===== config.mk =====
export PLATFORM = asap7
export DESIGN_NAME = ad_avg_flat
export DESIGN_NICKNAME = d
export VERILOG_FILES = /design/src/rtl/ad_avg_if.sv /design/src/rtl/ad_avg.sv /design/src/flat_wrapper.sv
export SDC_FILE = /design/constraint.sdc
export NUM_CORES = 1
export LEC_CHECK = 0
export BUFFER_PORTS_ARGS = -buffer_cell BUFx2_ASAP7_75t_R
export CAP_MARGIN = 30
export CORE_MARGIN = 1.2
export CORE_UTILIZATION = 56
export CORNER = BC
export CTS_BUF_LIST = BUFx2_ASAP7_75t_R BUFx4_ASAP7_75t_R BUFx8_ASAP7_75t_R
export DETAILED_ROUTE_END_ITERATION = 6
export MAX_ROUTING_LAYER = M5
export PLACE_DENSITY = 0.8
export SYNTH_ARGS = -nofsm -noshare
export SYNTH_HDL_FRONTEND = slang
export SYNTH_SLANG_ARGS = --single-unit

===== constraint.sdc =====
# times in ps, capacitances in fF
create_clock -name clk_sys -period 293 [get_ports clk_sys]
set_clock_uncertainty 10 [all_clocks]
set_input_delay 14.65 -clock clk_sys [delete_from_list [all_inputs] [get_ports clk_sys]]
set_output_delay 14.65 -clock clk_sys [all_outputs]
set_load 3 [all_outputs]

===== src/rtl/ad_avg_if.sv =====
// Sample-in / result-out bundle for the ad_avg boxcar averager.
// The master drives samples and consumes results; the slave is the averager.
interface ad_avg_if #(
  parameter int DW = 16
);
  logic [DW-1:0] ad_data;
  logic          ad_vld;
  logic          avg_en;
  logic [DW-1:0] avg_data;
  logic [DW-1:0] avg_min;
  logic [DW-1:0] avg_max;
  logic          avg_vld;
  logic          avg_rdy;
  logic          ovr;
  logic          ovr_clr;

  modport master (
    output ad_data, ad_vld, avg_en, avg_rdy, ovr_clr,
    input  avg_data, avg_min, avg_max, avg_vld, ovr
  );

  modport slave (
    input  ad_data, ad_vld, avg_en, avg_rdy, ovr_clr,
    output avg_data, avg_min, avg_max, avg_vld, ovr
  );
endinterface


===== src/rtl/ad_avg.sv =====
// Decimating boxcar averager: mean/min/max over 2^LOG2_N samples,
// one-deep valid/ready result register with sticky overrun flag.
module ad_avg #(
  parameter int DW     = 16,
  parameter int LOG2_N = 4
) (
  input logic     clk_sys,
  input logic     rst,
  ad_avg_if.slave bus
);
  localparam int AW = DW + LOG2_N;

  typedef enum logic {OUT_EMPTY, OUT_FULL} out_state_t;

  logic [AW-1:0]     acc;
  logic [LOG2_N-1:0] cnt;
  logic [DW-1:0]     run_min;
  logic [DW-1:0]     run_max;

  out_state_t        out_state;
  logic [DW-1:0]     res_data;
  logic [DW-1:0]     res_min;
  logic [DW-1:0]     res_max;
  logic              ovr_q;

  logic              accept;
  logic              last;
  logic [AW-1:0]     sum;
  logic [DW-1:0]     new_min;
  logic [DW-1:0]     new_max;
  logic              out_full;

  assign accept   = bus.avg_en & bus.ad_vld;
  assign last     = accept & (cnt == '1);
  assign sum      = acc + AW'(bus.ad_data);
  assign new_min  = (bus.ad_data < run_min) ? bus.ad_data : run_min;
  assign new_max  = (bus.ad_data > run_max) ? bus.ad_data : run_max;
  assign out_full = (out_state == OUT_FULL);

  // Window state clears on completion so the next sample opens a new window with no gap.
  always_ff @(posedge clk_sys or posedge rst) begin
    if (rst) begin
      acc     <= '0;
      cnt     <= '0;
      run_min <= '1;
      run_max <= '0;
    end else if (!bus.avg_en || last) begin
      acc     <= '0;
      cnt     <= '0;
      run_min <= '1;
      run_max <= '0;
    end else if (bus.ad_vld) begin
      acc     <= sum;
      cnt     <= cnt + LOG2_N'(1);
      run_min <= new_min;
      run_max <= new_max;
    end
  end

  // A completion landing on a full, unaccepted register is dropped and flagged.
  always_ff @(posedge clk_sys or posedge rst) begin
    if (rst) begin
      out_state <= OUT_EMPTY;
      res_data  <= '0;
      res_min   <= '0;
      res_max   <= '0;
      ovr_q     <= 1'b0;
    end else begin
      if (last && (!out_full || bus.avg_rdy)) begin
        out_state <= OUT_FULL;
        res_data  <= sum[AW-1:LOG2_N];
        res_min   <= new_min;
        res_max   <= new_max;
      end else if (out_full && bus.avg_rdy) begin
        out_state <= OUT_EMPTY;
      end

      if (last && out_full && !bus.avg_rdy) begin
        ovr_q <= 1'b1;
      end else if (bus.ovr_clr) begin
        ovr_q <= 1'b0;
      end
    end
  end

  assign bus.avg_vld  = out_full;
  assign bus.avg_data = res_data;
  assign bus.avg_min  = res_min;
  assign bus.avg_max  = res_max;
  assign bus.ovr      = ovr_q;
endmodule


===== src/flat_wrapper.sv =====
// flat-port wrapper written by rule: the top's interface ports become plain ports
module ad_avg_flat 
#(
  parameter int DW     = 16,
  parameter int LOG2_N = 4
)
  (clk_sys, rst, bus_ad_data, bus_ad_vld, bus_avg_en, bus_avg_rdy, bus_ovr_clr, bus_avg_data, bus_avg_min, bus_avg_max, bus_avg_vld, bus_ovr);
  ad_avg_if #(.DW(DW)) bus_i ();
  input logic clk_sys;
  input logic rst;
  input wire logic [$bits(bus_i.ad_data)-1:0] bus_ad_data;
  input wire logic [$bits(bus_i.ad_vld)-1:0] bus_ad_vld;
  input wire logic [$bits(bus_i.avg_en)-1:0] bus_avg_en;
  input wire logic [$bits(bus_i.avg_rdy)-1:0] bus_avg_rdy;
  input wire logic [$bits(bus_i.ovr_clr)-1:0] bus_ovr_clr;
  output wire logic [$bits(bus_i.avg_data)-1:0] bus_avg_data;
  output wire logic [$bits(bus_i.avg_min)-1:0] bus_avg_min;
  output wire logic [$bits(bus_i.avg_max)-1:0] bus_avg_max;
  output wire logic [$bits(bus_i.avg_vld)-1:0] bus_avg_vld;
  output wire logic [$bits(bus_i.ovr)-1:0] bus_ovr;
  assign bus_i.ad_data = bus_ad_data;
  assign bus_i.ad_vld = bus_ad_vld;
  assign bus_i.avg_en = bus_avg_en;
  assign bus_i.avg_rdy = bus_avg_rdy;
  assign bus_i.ovr_clr = bus_ovr_clr;
  assign bus_avg_data = bus_i.avg_data;
  assign bus_avg_min = bus_i.avg_min;
  assign bus_avg_max = bus_i.avg_max;
  assign bus_avg_vld = bus_i.avg_vld;
  assign bus_ovr = bus_i.ovr;
  ad_avg #(.DW(DW), .LOG2_N(LOG2_N)) u_core (.clk_sys(clk_sys), .rst(rst), .bus(bus_i));
endmodule

* Word level (Yosys, flattened, before mapping)
Index checks and enable logic that the tools add are counted.
** Word-level totals
- Logic and storage cells :: 42
- Flip-flop bits (word level) :: 106
- Input port bits :: 22
** Operators by class
- Equality and inequality tests :: 1
- $lt $le $gt $ge :: 2
- Reduce and logical (&&, ||, !) cells :: 12
- Add/subtract/negate cells :: 2
- Bitwise operators :: 2
- Mux-type cells :: 14
** Operator list (number)
- 16-bit two-way mux :: 6
- 20-bit two-way mux :: 2
- 20-bit by 16-bit adder with 20-bit output :: 1
- 16-bit greater-than comparator :: 1
- 16-bit < comparator :: 1
- 4-bit two-way mux :: 2
- 2-bit nonzero test :: 3
- 4-bit by 1-bit adder with 4-bit output, second input constant :: 1
- 4-bit == test, second input constant :: 1
- 1-bit logical AND :: 4
- 1-bit two-way mux :: 4
- 1-bit logical NOT :: 3
- 1-bit AND :: 2
- 1-bit logical OR :: 2

* Logic depth before layout (Yosys ltp)
Gate-level depths: netlist of the first run.
- Word-level depth :: 5
- Depth in mapped cells :: 11

* Least setup slack after synthesis of the first run
OpenSTA, ideal clock, no wires.
- Kind :: register -> register
- From :: register u_core.run_min[7]
- To :: register u_core.run_min[10]
- Stages on the path, launching flop included :: 11
- Period minus slack after synthesis :: 271.9 ps
- Library setup time :: 14.7 ps
- Buffers on the path :: 2
- Data arrival time :: 247.2 ps
- Data required time :: 268.3 ps
- Path slack :: 21.1 ps
- Cells stage by stage :: DFFASRHQNx1 > XOR2x2 > OA211x2 > OA211x2 > OA211x2 > BUFx6f > NOR2x2 > OAI21x1 > BUFx6f > NAND2x1 > OA21x2
** Between the ends
- Word-level cells in the longest chain between the ends :: 4
** RTL lines
- start, declared :: RTL line ad_avg.sv:17 : logic [DW-1:0] run_min;
- start signal, assigned :: RTL line ad_avg.sv:55 : run_min <= new_min;
- 16-bit < comparator :: RTL line ad_avg.sv:36 : assign new_min = (bus.ad_data < run_min) ? bus.ad_data : run_min;
- 16-bit two-way mux :: RTL line ad_avg.sv:36
- 16-bit two-way mux :: RTL line ad_avg.sv:52 : end else if (bus.ad_vld) begin
- 16-bit two-way mux :: RTL line ad_avg.sv:47 : end else if (!bus.avg_en || last) begin
Every way passes these cells. The select of a mux whose other input is x is not followed.
A chain may end at the register's enable or synchronous reset.

* Worst setup path in the final report of the first run
- From :: register u_core.run_min[6]
- To :: register u_core.run_min[8]
Same word-level chain as after synthesis.

==> out/results.txt, run 1 <==
Synthesized instance count -> 739
Sequential power share -> 0.392
M4 routed WL -> 270 µm
Die Span Y -> 15.9 µm
Post-DP HPWL -> 1590 µm
Max VDD drop -> 3260 µV
Final hold vios -> 0
Starting density of the core -> 0.573
CP Launch Type -> register
Cell area after layout -> 118 µm²
RSZ-0062 raised after global routing -> false
Maxcap violations -> 0
Max Freq -> 3.51 GHz
Drt initial violations -> 253
Nets -> 979
Num CTS Buffers -> 9
ANT nets after route -> 0
Leading register cell type out of synthesis -> DFFASRHQNx1
Root buffer selected by CTS -> BUFx4
Commonest cells after routing, fill and taps aside -> BUFx2, INVx1, DFFASRHQNx1, TIEHIx1, OA211x2
Reg clk slew, reported paths -> 24 ps
Crit path capture type -> register
Setup TNS -> 0 ps
Die width -> 15.9 µm
Post-CTS setup buffer count -> 0
Residual overflow from global routing -> 0
Min Tclk post-route -> 285 ps
Internal power -> 0.755 mW
Share of cells above drive strength 1 -> 0.385
Filler cell count -> 966
Commonest non-fill, non-tap cell in the layout -> BUFx2
Clock latency on the worst-skew pair -> 51 ps
Final Util -> 0.664
I/O pin total -> 72
GP Congestion -> 0.612
Worst Tran Pin Value -> 95.0 ps
Total global-route track usage -> 0.142
Global-route wire length before repair -> 3560 µm
Max_slew headroom -> 0.703
Leakage -> 71.9 nW
WP data arrival -> 313 ps
Status -> finished, final reports clean
Synth cell types -> 42
Placed instance area -> 113 µm²
Clock Tree Buf Depth -> 2
Worst Hold Class -> in2reg
Post-synth ARST share -> 1.00
Final Non-Filler Cells -> 1058
FP Rows -> 49
Post-synth top area cell -> DFFASRHQNx1
CP Max Fanout -> 15
Comb pwr share -> 0.383
WL/cell -> 2.11 µm
Synth top area cells -> DFFASRHQNx1, OA211x2, INVx1
First-pass detailed-route iteration total -> 4
Htree depth -> 3
Die ar. -> 252 µm²
Detailed Route WL -> 2230 µm
Vias in the first global route -> 7096
TritonCTS sink count -> 106
Clock power frac -> 0.225
Hold Slack -> 1.75 ps
Vias -> 7874
Routed wl M3 -> 1110 µm
Number of synthesis warnings -> 1
Period utilisation layout -> 0.972
Ant. Diodes -> 0
Mean area per synthesized cell -> 0.138 µm²
M2 Wirelength -> 793 µm
Synth Register Bits -> 106
Tot Pwr -> 1.21 mW
Core area -> 178 µm²
Dpl ws -> 21.4 ps
Via density -> 7.44
Fraction of the yosys area taken by sequential cells -> 0.394
DR DRC count -> 0
Final Max Slew Viols -> 0
Number of I/O port buffers -> 71
CTS tree -> done
# resized after CTS -> 0
Sw Share -> 0.375
Placed Instances -> 995
Switching pwr -> 0.454 mW
Area Overhead vs Synth -> 16.0%
Critical path class -> reg2reg
Pwr Density -> 10200 mW/mm²
Crit path required time -> 322 ps
Final setup margin -> 8.33 ps
Largest net degree at the start of global routing -> 30
Synth top area share -> 0.394
Hold Buf Count CTS -> 48
# setup viols final -> 0
Cell area after synthesis -> 102 µm²
## cells by family after synthesis
| kind of cell | share of synthesized area |
|---|---|
| other | 0.000429 |
| AND/OR/NAND/NOR | 0.154 |
| adder cells (fa/ha/maj) | 0.0213 |
| XOR/XNOR | 0.0790 |
| flip-flops | 0.394 |
| AO/OA/AOI/OAI | 0.261 |
| buffers and inverters | 0.0896 |
## final timing paths
kind,end,slack (ps),cells after the start,startpoint
max,u_core.run_min[8],8,10,u_core.run_min[6]
min,u_core.cnt[0],2,3,bus_avg_en
max reg2reg,u_core.run_min[8],8,10,u_core.run_min[6]
min reg2reg,u_core.bus.avg_min[13],29,1,u_core.bus.avg_min[13]
max in group asynchronous,u_core.run_min[5],197,6,rst
min in group asynchronous,u_core.run_max[3],3,5,rst
## final cells by class
class / instances / area, µm² / share of cell area
tap: 98 / 2.86 / 0.0242
tie: 106 / 4.64 / 0.0392
multi-input combinational: 470 / 52.6 / 0.445
sequential: 106 / 40.2 / 0.340
clock inverter: 2 / 0.160 / 0.00136
inverter: 112 / 4.91 / 0.0416
clock buffer: 13 / 1.21 / 0.0102
timing repair buffer: 151 / 11.6 / 0.0986
## Yosys cell counts (all sizes together), types with 4 or more instances
master	n
XNOR2	25
OR2	8
NOR2	5
AO32	22
XOR2	25
OR4	5
DFFASRHQN	106
OR3	36
AO221	7
AOI21	37
OA211	54
AND4	8
AO22	8
OA21	21
OAI21	14
MAJ	15
INV	112
OA22	4
AOI22	4
AO21	50
BUF	50
AND2	43
NAND2	33
AND3	29
## power groups by stage
stage	clock, mW	sequential, mW	combinational, mW
6_report	0.272	0.473	0.463
3_5_place_dp	0	0.485	0.443
3_3_place_gp	0	0.485	0.440
4_1_cts	0.272	0.472	0.458
2_1_floorplan	0	0.483	0.399
5_1_grt	0.288	0.475	0.480
## metal layers
layer / track usage / up-vias / part of all wire
M2: 0.263 / 4317 / 0.36
M3: 0.220 / 630 / 0.50
M6: - / 0 / 0
M5: 0.0261 / 0 / 0.026
M1: - / 2867 / -
M7: - / - / 0
M4: 0.0215 / 60 / 0.12
## flip-flops by register name (all words and copies together), names as in the netlist
name                 flops
u_core.acc              20
u_core.bus.avg_data     16
u_core.bus.avg_max      16
u_core.bus.avg_min      16
u_core.run_max          16
u_core.run_min          16
u_core.cnt               4
u_core.bus.avg_vld       1
u_core.bus.ovr           1
## worst max-delay path: stages, from the launching register on
cell and delay (ps):
DFFASRHQNx1 54, XOR2x2 25, OA211x2 26, OA211x2 28, OA211x2 36, NOR2x2 12
OAI21x1 7, BUFx3 31, NAND2x1 13, OA21x2 17, BUFx2 12
Note: power is estimated with default switching activity, not from simulation.
==> run 2, diff against run 1 <==
--- a/config.mk
+++ b/config.mk
@@ -8,12 +8,11 @@
 export BUFFER_PORTS_ARGS = -buffer_cell BUFx2_ASAP7_75t_R
 export CAP_MARGIN = 30
 export CORE_MARGIN = 1.2
-export CORE_UTILIZATION = 56
+export CORE_UTILIZATION = 60
 export CORNER = BC
 export CTS_BUF_LIST = BUFx2_ASAP7_75t_R BUFx4_ASAP7_75t_R BUFx8_ASAP7_75t_R
 export DETAILED_ROUTE_END_ITERATION = 6
-export MAX_ROUTING_LAYER = M5
-export PLACE_DENSITY = 0.8
+export PLACE_DENSITY = 0.82
 export SYNTH_ARGS = -nofsm -noshare
 export SYNTH_HDL_FRONTEND = slang
 export SYNTH_SLANG_ARGS = --single-unit
==> constraint.sdc (replaced) <==
# times in ps, capacitances in fF
create_clock -name clk_sys -period 276 [get_ports clk_sys]
set_clock_uncertainty 10 [all_clocks]
set_input_delay 13.8 -clock clk_sys [delete_from_list [all_inputs] [get_ports clk_sys]]
set_output_delay 13.8 -clock clk_sys [all_outputs]
set_load 3 [all_outputs]
==> run 2 against run 1 <==
  * Sequential cell count stayed put
  * Register-to-register slack worse by 6 ps
  * Power is 9.1% higher
  * Worst setup slack worse by 5.8 ps
  * Via count is 1.1% higher
  * Utilization is 6.4 points higher
  * Sequential power is 5.7% higher
  * Final area is 1.4% higher
  * Non-clock buffer count is 16 higher
  * Final cell count is 1.1% higher
  * First-iteration DRC count is 5.5% higher
  * Critical path type unchanged
  * Highest routed layer unchanged
==> out/results.txt, run 2 (synthesized netlist as in run 1, its figures left out) <==
FP Rows -> 47
Max_slew headroom -> 0.672
Worst Hold Depth -> 4
Highest routed layer -> M5
CP Max Fanout -> 14
Ant. Diodes -> 0
M4 routed WL -> 307 µm
Final Max Slew Viols -> 0
Via density -> 7.44
Sequential power share -> 0.379
Clock power frac -> 0.238
Drt initial violations -> 267
Final hold vios -> 0
Largest register FFs -> 20
Vias -> 7959
Commonest non-fill, non-tap cell in the layout -> BUFx2
Hold Slack -> 2.18 ps
DR DRC count -> 0
Crit Reg-Reg Endpoint -> u_core.run_max[11]
Filler cell count -> 839
Sw Share -> 0.372
I/O pin total -> 72
First-pass detailed-route iteration total -> 4
TritonCTS sink count -> 106
Die Span Y -> 15.4 µm
GP Congestion -> 0.577
Internal power -> 0.828 mW
Largest register by flop count -> u_core.acc
Hold endpoint -> u_core.run_min[6]
Nets -> 995
Commonest cells after routing, fill and taps aside -> BUFx2, INVx1, DFFASRHQNx1, TIEHIx1, OA211x2
Number of I/O port buffers -> 71
CTS tree -> done
RSZ-0062 raised after global routing -> false
Setup slack, reg-to-reg -> 2 ps
Max VDD drop -> 4280 µV
Min Tclk post-route -> 274 ps
Crit path required time -> 303 ps
Final Non-Filler Cells -> 1070
Largest net degree at the start of global routing -> 42
Root buffer selected by CTS -> BUFx4
Pwr Density -> 11000 mW/mm²
WL/cell -> 2.10 µm
Max Freq -> 3.66 GHz
Vias in the first global route -> 7123
Final setup margin -> 2.49 ps
Routed wl M3 -> 1130 µm
Starting density of the core -> 0.620
Worst R2R Start -> u_core.run_max[10]
Setup TNS -> 0 ps
M2 Wirelength -> 750 µm
WP data arrival -> 300 ps
Reg clk slew, reported paths -> 23 ps
# setup viols final -> 0
Critical path class -> reg2reg
Core area -> 164 µm²
ANT nets after route -> 0
Period utilisation layout -> 0.991
Min-Delay Startpoint -> bus_ad_data[6]
Htree depth -> 3
Post-DP HPWL -> 1650 µm
Residual overflow from global routing -> 0
Share of cells above drive strength 1 -> 0.399
Status -> finished, final reports clean
Worst Hold Class -> in2reg
Die width -> 15.4 µm
Leakage -> 73.6 nW
Critical path startpoint -> u_core.run_max[10]
Clock latency on the worst-skew pair -> 52 ps
Clock Tree Buf Depth -> 2
Dpl ws -> 8.42 ps
Crit path capture type -> register
Placed Instances -> 1000
Detailed Route WL -> 2240 µm
Comb pwr share -> 0.383
Num CTS Buffers -> 9
Worst Tran Pin Value -> 105 ps
Die ar. -> 238 µm²
CP Launch Type -> register
Area Overhead vs Synth -> 17.6%
Total global-route track usage -> 0.113
Switching pwr -> 0.490 mW
Global-route wire length before repair -> 3570 µm
Maxcap violations -> 0
Reg2Reg Depth -> 8
run 2: power by group through the flow:
stage	registers, mW	logic (mW)	clock network (mW)
floorplan	0.512	0.423	0
global placement	0.512	0.473	0
detailed placement	0.513	0.479	0
CTS	0.499	0.495	0.313
global route	0.502	0.522	0.329
finish	0.500	0.504	0.314
run 2: metrics by stage:
stage	power (mW)	area, µm²	util
2_1_floorplan	0.936	106	-
3_3_place_gp	0.985	114	0.694
3_5_place_dp	0.992	114	0.694
4_1_cts	1.31	119	0.726
5_1_grt	1.35	120	0.729
6_report	1.32	120	0.729
run 2: how the worst max path moves through the flow:
stage | endpoint | slack [ps] | depth (start not counted)
2_1_floorplan | u_core.run_min[10] | 4 | 10
3_3_place_gp | u_core.acc[18] | 12 | 10
3_5_place_dp | u_core.acc[18] | 8 | 10
4_1_cts | u_core.acc[18] | 4 | 10
5_1_grt | u_core.bus.avg_max[12] | 0.08 | 9
6_report | u_core.run_max[11] | 2 | 8
run 2: area by class of cell:
class	instances	area (µm²)	share of cell area
clock inverter	4	0.321	0.00268
inverter	112	4.91	0.0410
multi-input combinational	470	52.6	0.439
timing repair buffer	167	13.2	0.110
clock buffer	11	1.27	0.0106
tap	94	2.74	0.0229
sequential	106	40.2	0.335
tie	106	4.64	0.0387
run 2: routing by layer:
layer / track usage / vias up
M7: 0 / -
M6: 0 / 0
M5: 0.0292 / 0
M4: 0.0218 / 72
M3: 0.230 / 691
M2: 0.270 / 4298
M1: - / 2898
run 2: critical path: stages (launching register included):
cell and delay (ps):
DFFASRHQNx1 54, XOR2x2 25, OA211x2 29, AND3x1 15, OA211x2 27, AO211x2 20, AND2x2 18, OAI21x1 31
AO32x1 29
run 2: timing repair:
item	CTS	global route
resized for setup	0	3
endpoints found under the hold margin	67	4
setup endpoints to repair	0	17
setup buffers	0	2
hold buffers	49	4
==> run 3, diff against run 2 <==
--- a/config.mk
+++ b/config.mk
@@ -13,6 +13,7 @@
 export CTS_BUF_LIST = BUFx2_ASAP7_75t_R BUFx4_ASAP7_75t_R BUFx8_ASAP7_75t_R
 export DETAILED_ROUTE_END_ITERATION = 6
 export PLACE_DENSITY = 0.82
+export RECOVER_POWER = 25
 export SYNTH_ARGS = -nofsm -noshare
 export SYNTH_HDL_FRONTEND = slang
 export SYNTH_SLANG_ARGS = --single-unit
==> run 3 against run 2 <==
  * Sequential power hardly changed
  * First-iteration DRC count stayed put
  * Clock power hardly changed
  * Wire length stayed put
  * Largest cell class unchanged
  * Largest power group unchanged
==> out/results.txt, run 3 (synthesized netlist as in run 1, its figures left out) <==
FP Rows -> 47
# setup viols final -> 0
Crit path capture type -> register
Global-route wire length before repair -> 3570 µm
Via density -> 7.44
Clock Tree Buf Depth -> 2
Total global-route track usage -> 0.113
Min Tclk post-route -> 274 ps
Largest register by flop count -> u_core.acc
Starting density of the core -> 0.620
Ant. Diodes -> 0
Placed Instances -> 1000
Area of the multi-input gates -> 52.6 µm²
Num CTS Buffers -> 9
I/O pin total -> 72
Pwr Density -> 11000 mW/mm²
M2 Wirelength -> 748 µm
Hold Slack -> 2.30 ps
ANT nets after route -> 0
Final Non-Filler Cells -> 1070
Commonest cells after routing, fill and taps aside -> BUFx2, INVx1, DFFASRHQNx1, TIEHIx1, OA211x2
Drt initial violations -> 267
Critical path class -> reg2reg
Core area -> 164 µm²
Placed instance area -> 114 µm²
RSZ-0062 raised after global routing -> false
CP Launch Type -> register
Vias -> 7956
Largest net degree at the start of global routing -> 42
Nets -> 995
Area Overhead vs Synth -> 17.5%
CP Max Fanout -> 14
First-pass detailed-route iteration total -> 4
Final Max Slew Viols -> 0
Filler cell count -> 841
M4 routed WL -> 309 µm
TritonCTS sink count -> 106
Htree depth -> 3
Root buffer selected by CTS -> BUFx4
Routed wl M3 -> 1130 µm
Period utilisation layout -> 0.991
Die ar. -> 238 µm²
Final hold vios -> 0
Crit path required time -> 303 ps
Status -> finished, final reports clean
Leakage -> 73.4 nW
Detailed Route WL -> 2240 µm
Worst Hold Class -> in2reg
Vias in the first global route -> 7123
CTS tree -> done
Clock latency on the worst-skew pair -> 52 ps
GP Congestion -> 0.577
Number of I/O port buffers -> 71
Maxcap violations -> 0
Post-DP HPWL -> 1650 µm
Residual overflow from global routing -> 0
Die Span Y -> 15.4 µm
Max VDD drop -> 4280 µV
WP data arrival -> 300 ps
Commonest non-fill, non-tap cell in the layout -> BUFx2
WL/cell -> 2.10 µm
Cell area after layout -> 120 µm²
Worst Tran Pin Value -> 154 ps
Die width -> 15.4 µm
Max Freq -> 3.66 GHz
Largest register FFs -> 20
Reg area -> 40.2 µm²
Setup TNS -> 0 ps
Share of cells above drive strength 1 -> 0.398
Max_slew headroom -> 0.520
DR DRC count -> 0
Final Util -> 0.728
Reg clk slew, reported paths -> 23 ps
[run 3: changes by cell type in the layout (fill, tap and decap cells not counted)]
cell / change
BUFx2: +3
INVx1: +1
INVx2: -1
BUFx6f: -2
BUFx3: -1
[run 3: area by class of cell]
cell class	instances	share of cell area
inverters	112	0.0409
well taps	94	0.0229
flip-flops and latches	106	0.336
clock buffers	11	0.0106
tie cells	106	0.0387
repair buffers	167	0.109
multi-input cells	470	0.440
clock inverters	4	0.00268
[run 3: per-layer routing]
metal	share of wire	track usage	vias up
M2	0.33	0.270	4292
M4	0.14	0.0218	72
M1	-	-	2898
M7	0	0	-
M3	0.50	0.230	694
M6	0	0	0
M5	0.026	0.0292	0
[run 3: timing repair]
action | CTS | global route
resized for setup | 0 | 3
setup buffers | 0 | 2
hold endpoints to repair | 67 | 4
hold buffers | 49 | 4
setup endpoints to repair | 0 | 17
[run 3: power breakdown]
group | leakage (nW) | internal (mW) | total [mW] | switching, mW
logic | 60.0 | 0.244 | 0.503 | 0.260
clock network | 1.22 | 0.120 | 0.314 | 0.194
registers | 12.2 | 0.464 | 0.500 | 0.0359
total | 73.4 | 0.827 | 1.32 | 0.490
[run 3: worst paths after layout]
kind	cells after the start	slack, ps	endpoint	start
max in group asynchronous	7	115	u_core.run_min[2]	rst
worst max register to register	8	2	u_core.run_max[11]	u_core.run_max[10]
worst min register to register	1	29	u_core.bus.avg_min[15]	u_core.bus.avg_min[15]
worst max-delay path	8	2	u_core.run_max[11]	u_core.run_max[10]
min in group asynchronous	6	19	u_core.run_min[15]	rst
worst min-delay path	4	2	u_core.run_min[6]	bus_ad_data[6]
[run 3: metrics by stage]
step                total power [mW]  worst slack (ps)
finish                          1.32              2.49
CTS                             1.31              4.47
global placement               0.985              12.3
detailed placement             0.992              8.42
floorplan                      0.936              4.14
global route                    1.35            0.0765
[run 3: worst max-delay path, stage by stage, from the launching register on]
cell and delay (ps):
DFFASRHQNx1 54, XOR2x2 25, OA211x2 29, AND3x1 15
OA211x2 27, AO211x2 20, AND2x2 18, OAI21x1 31
AO32x1 29
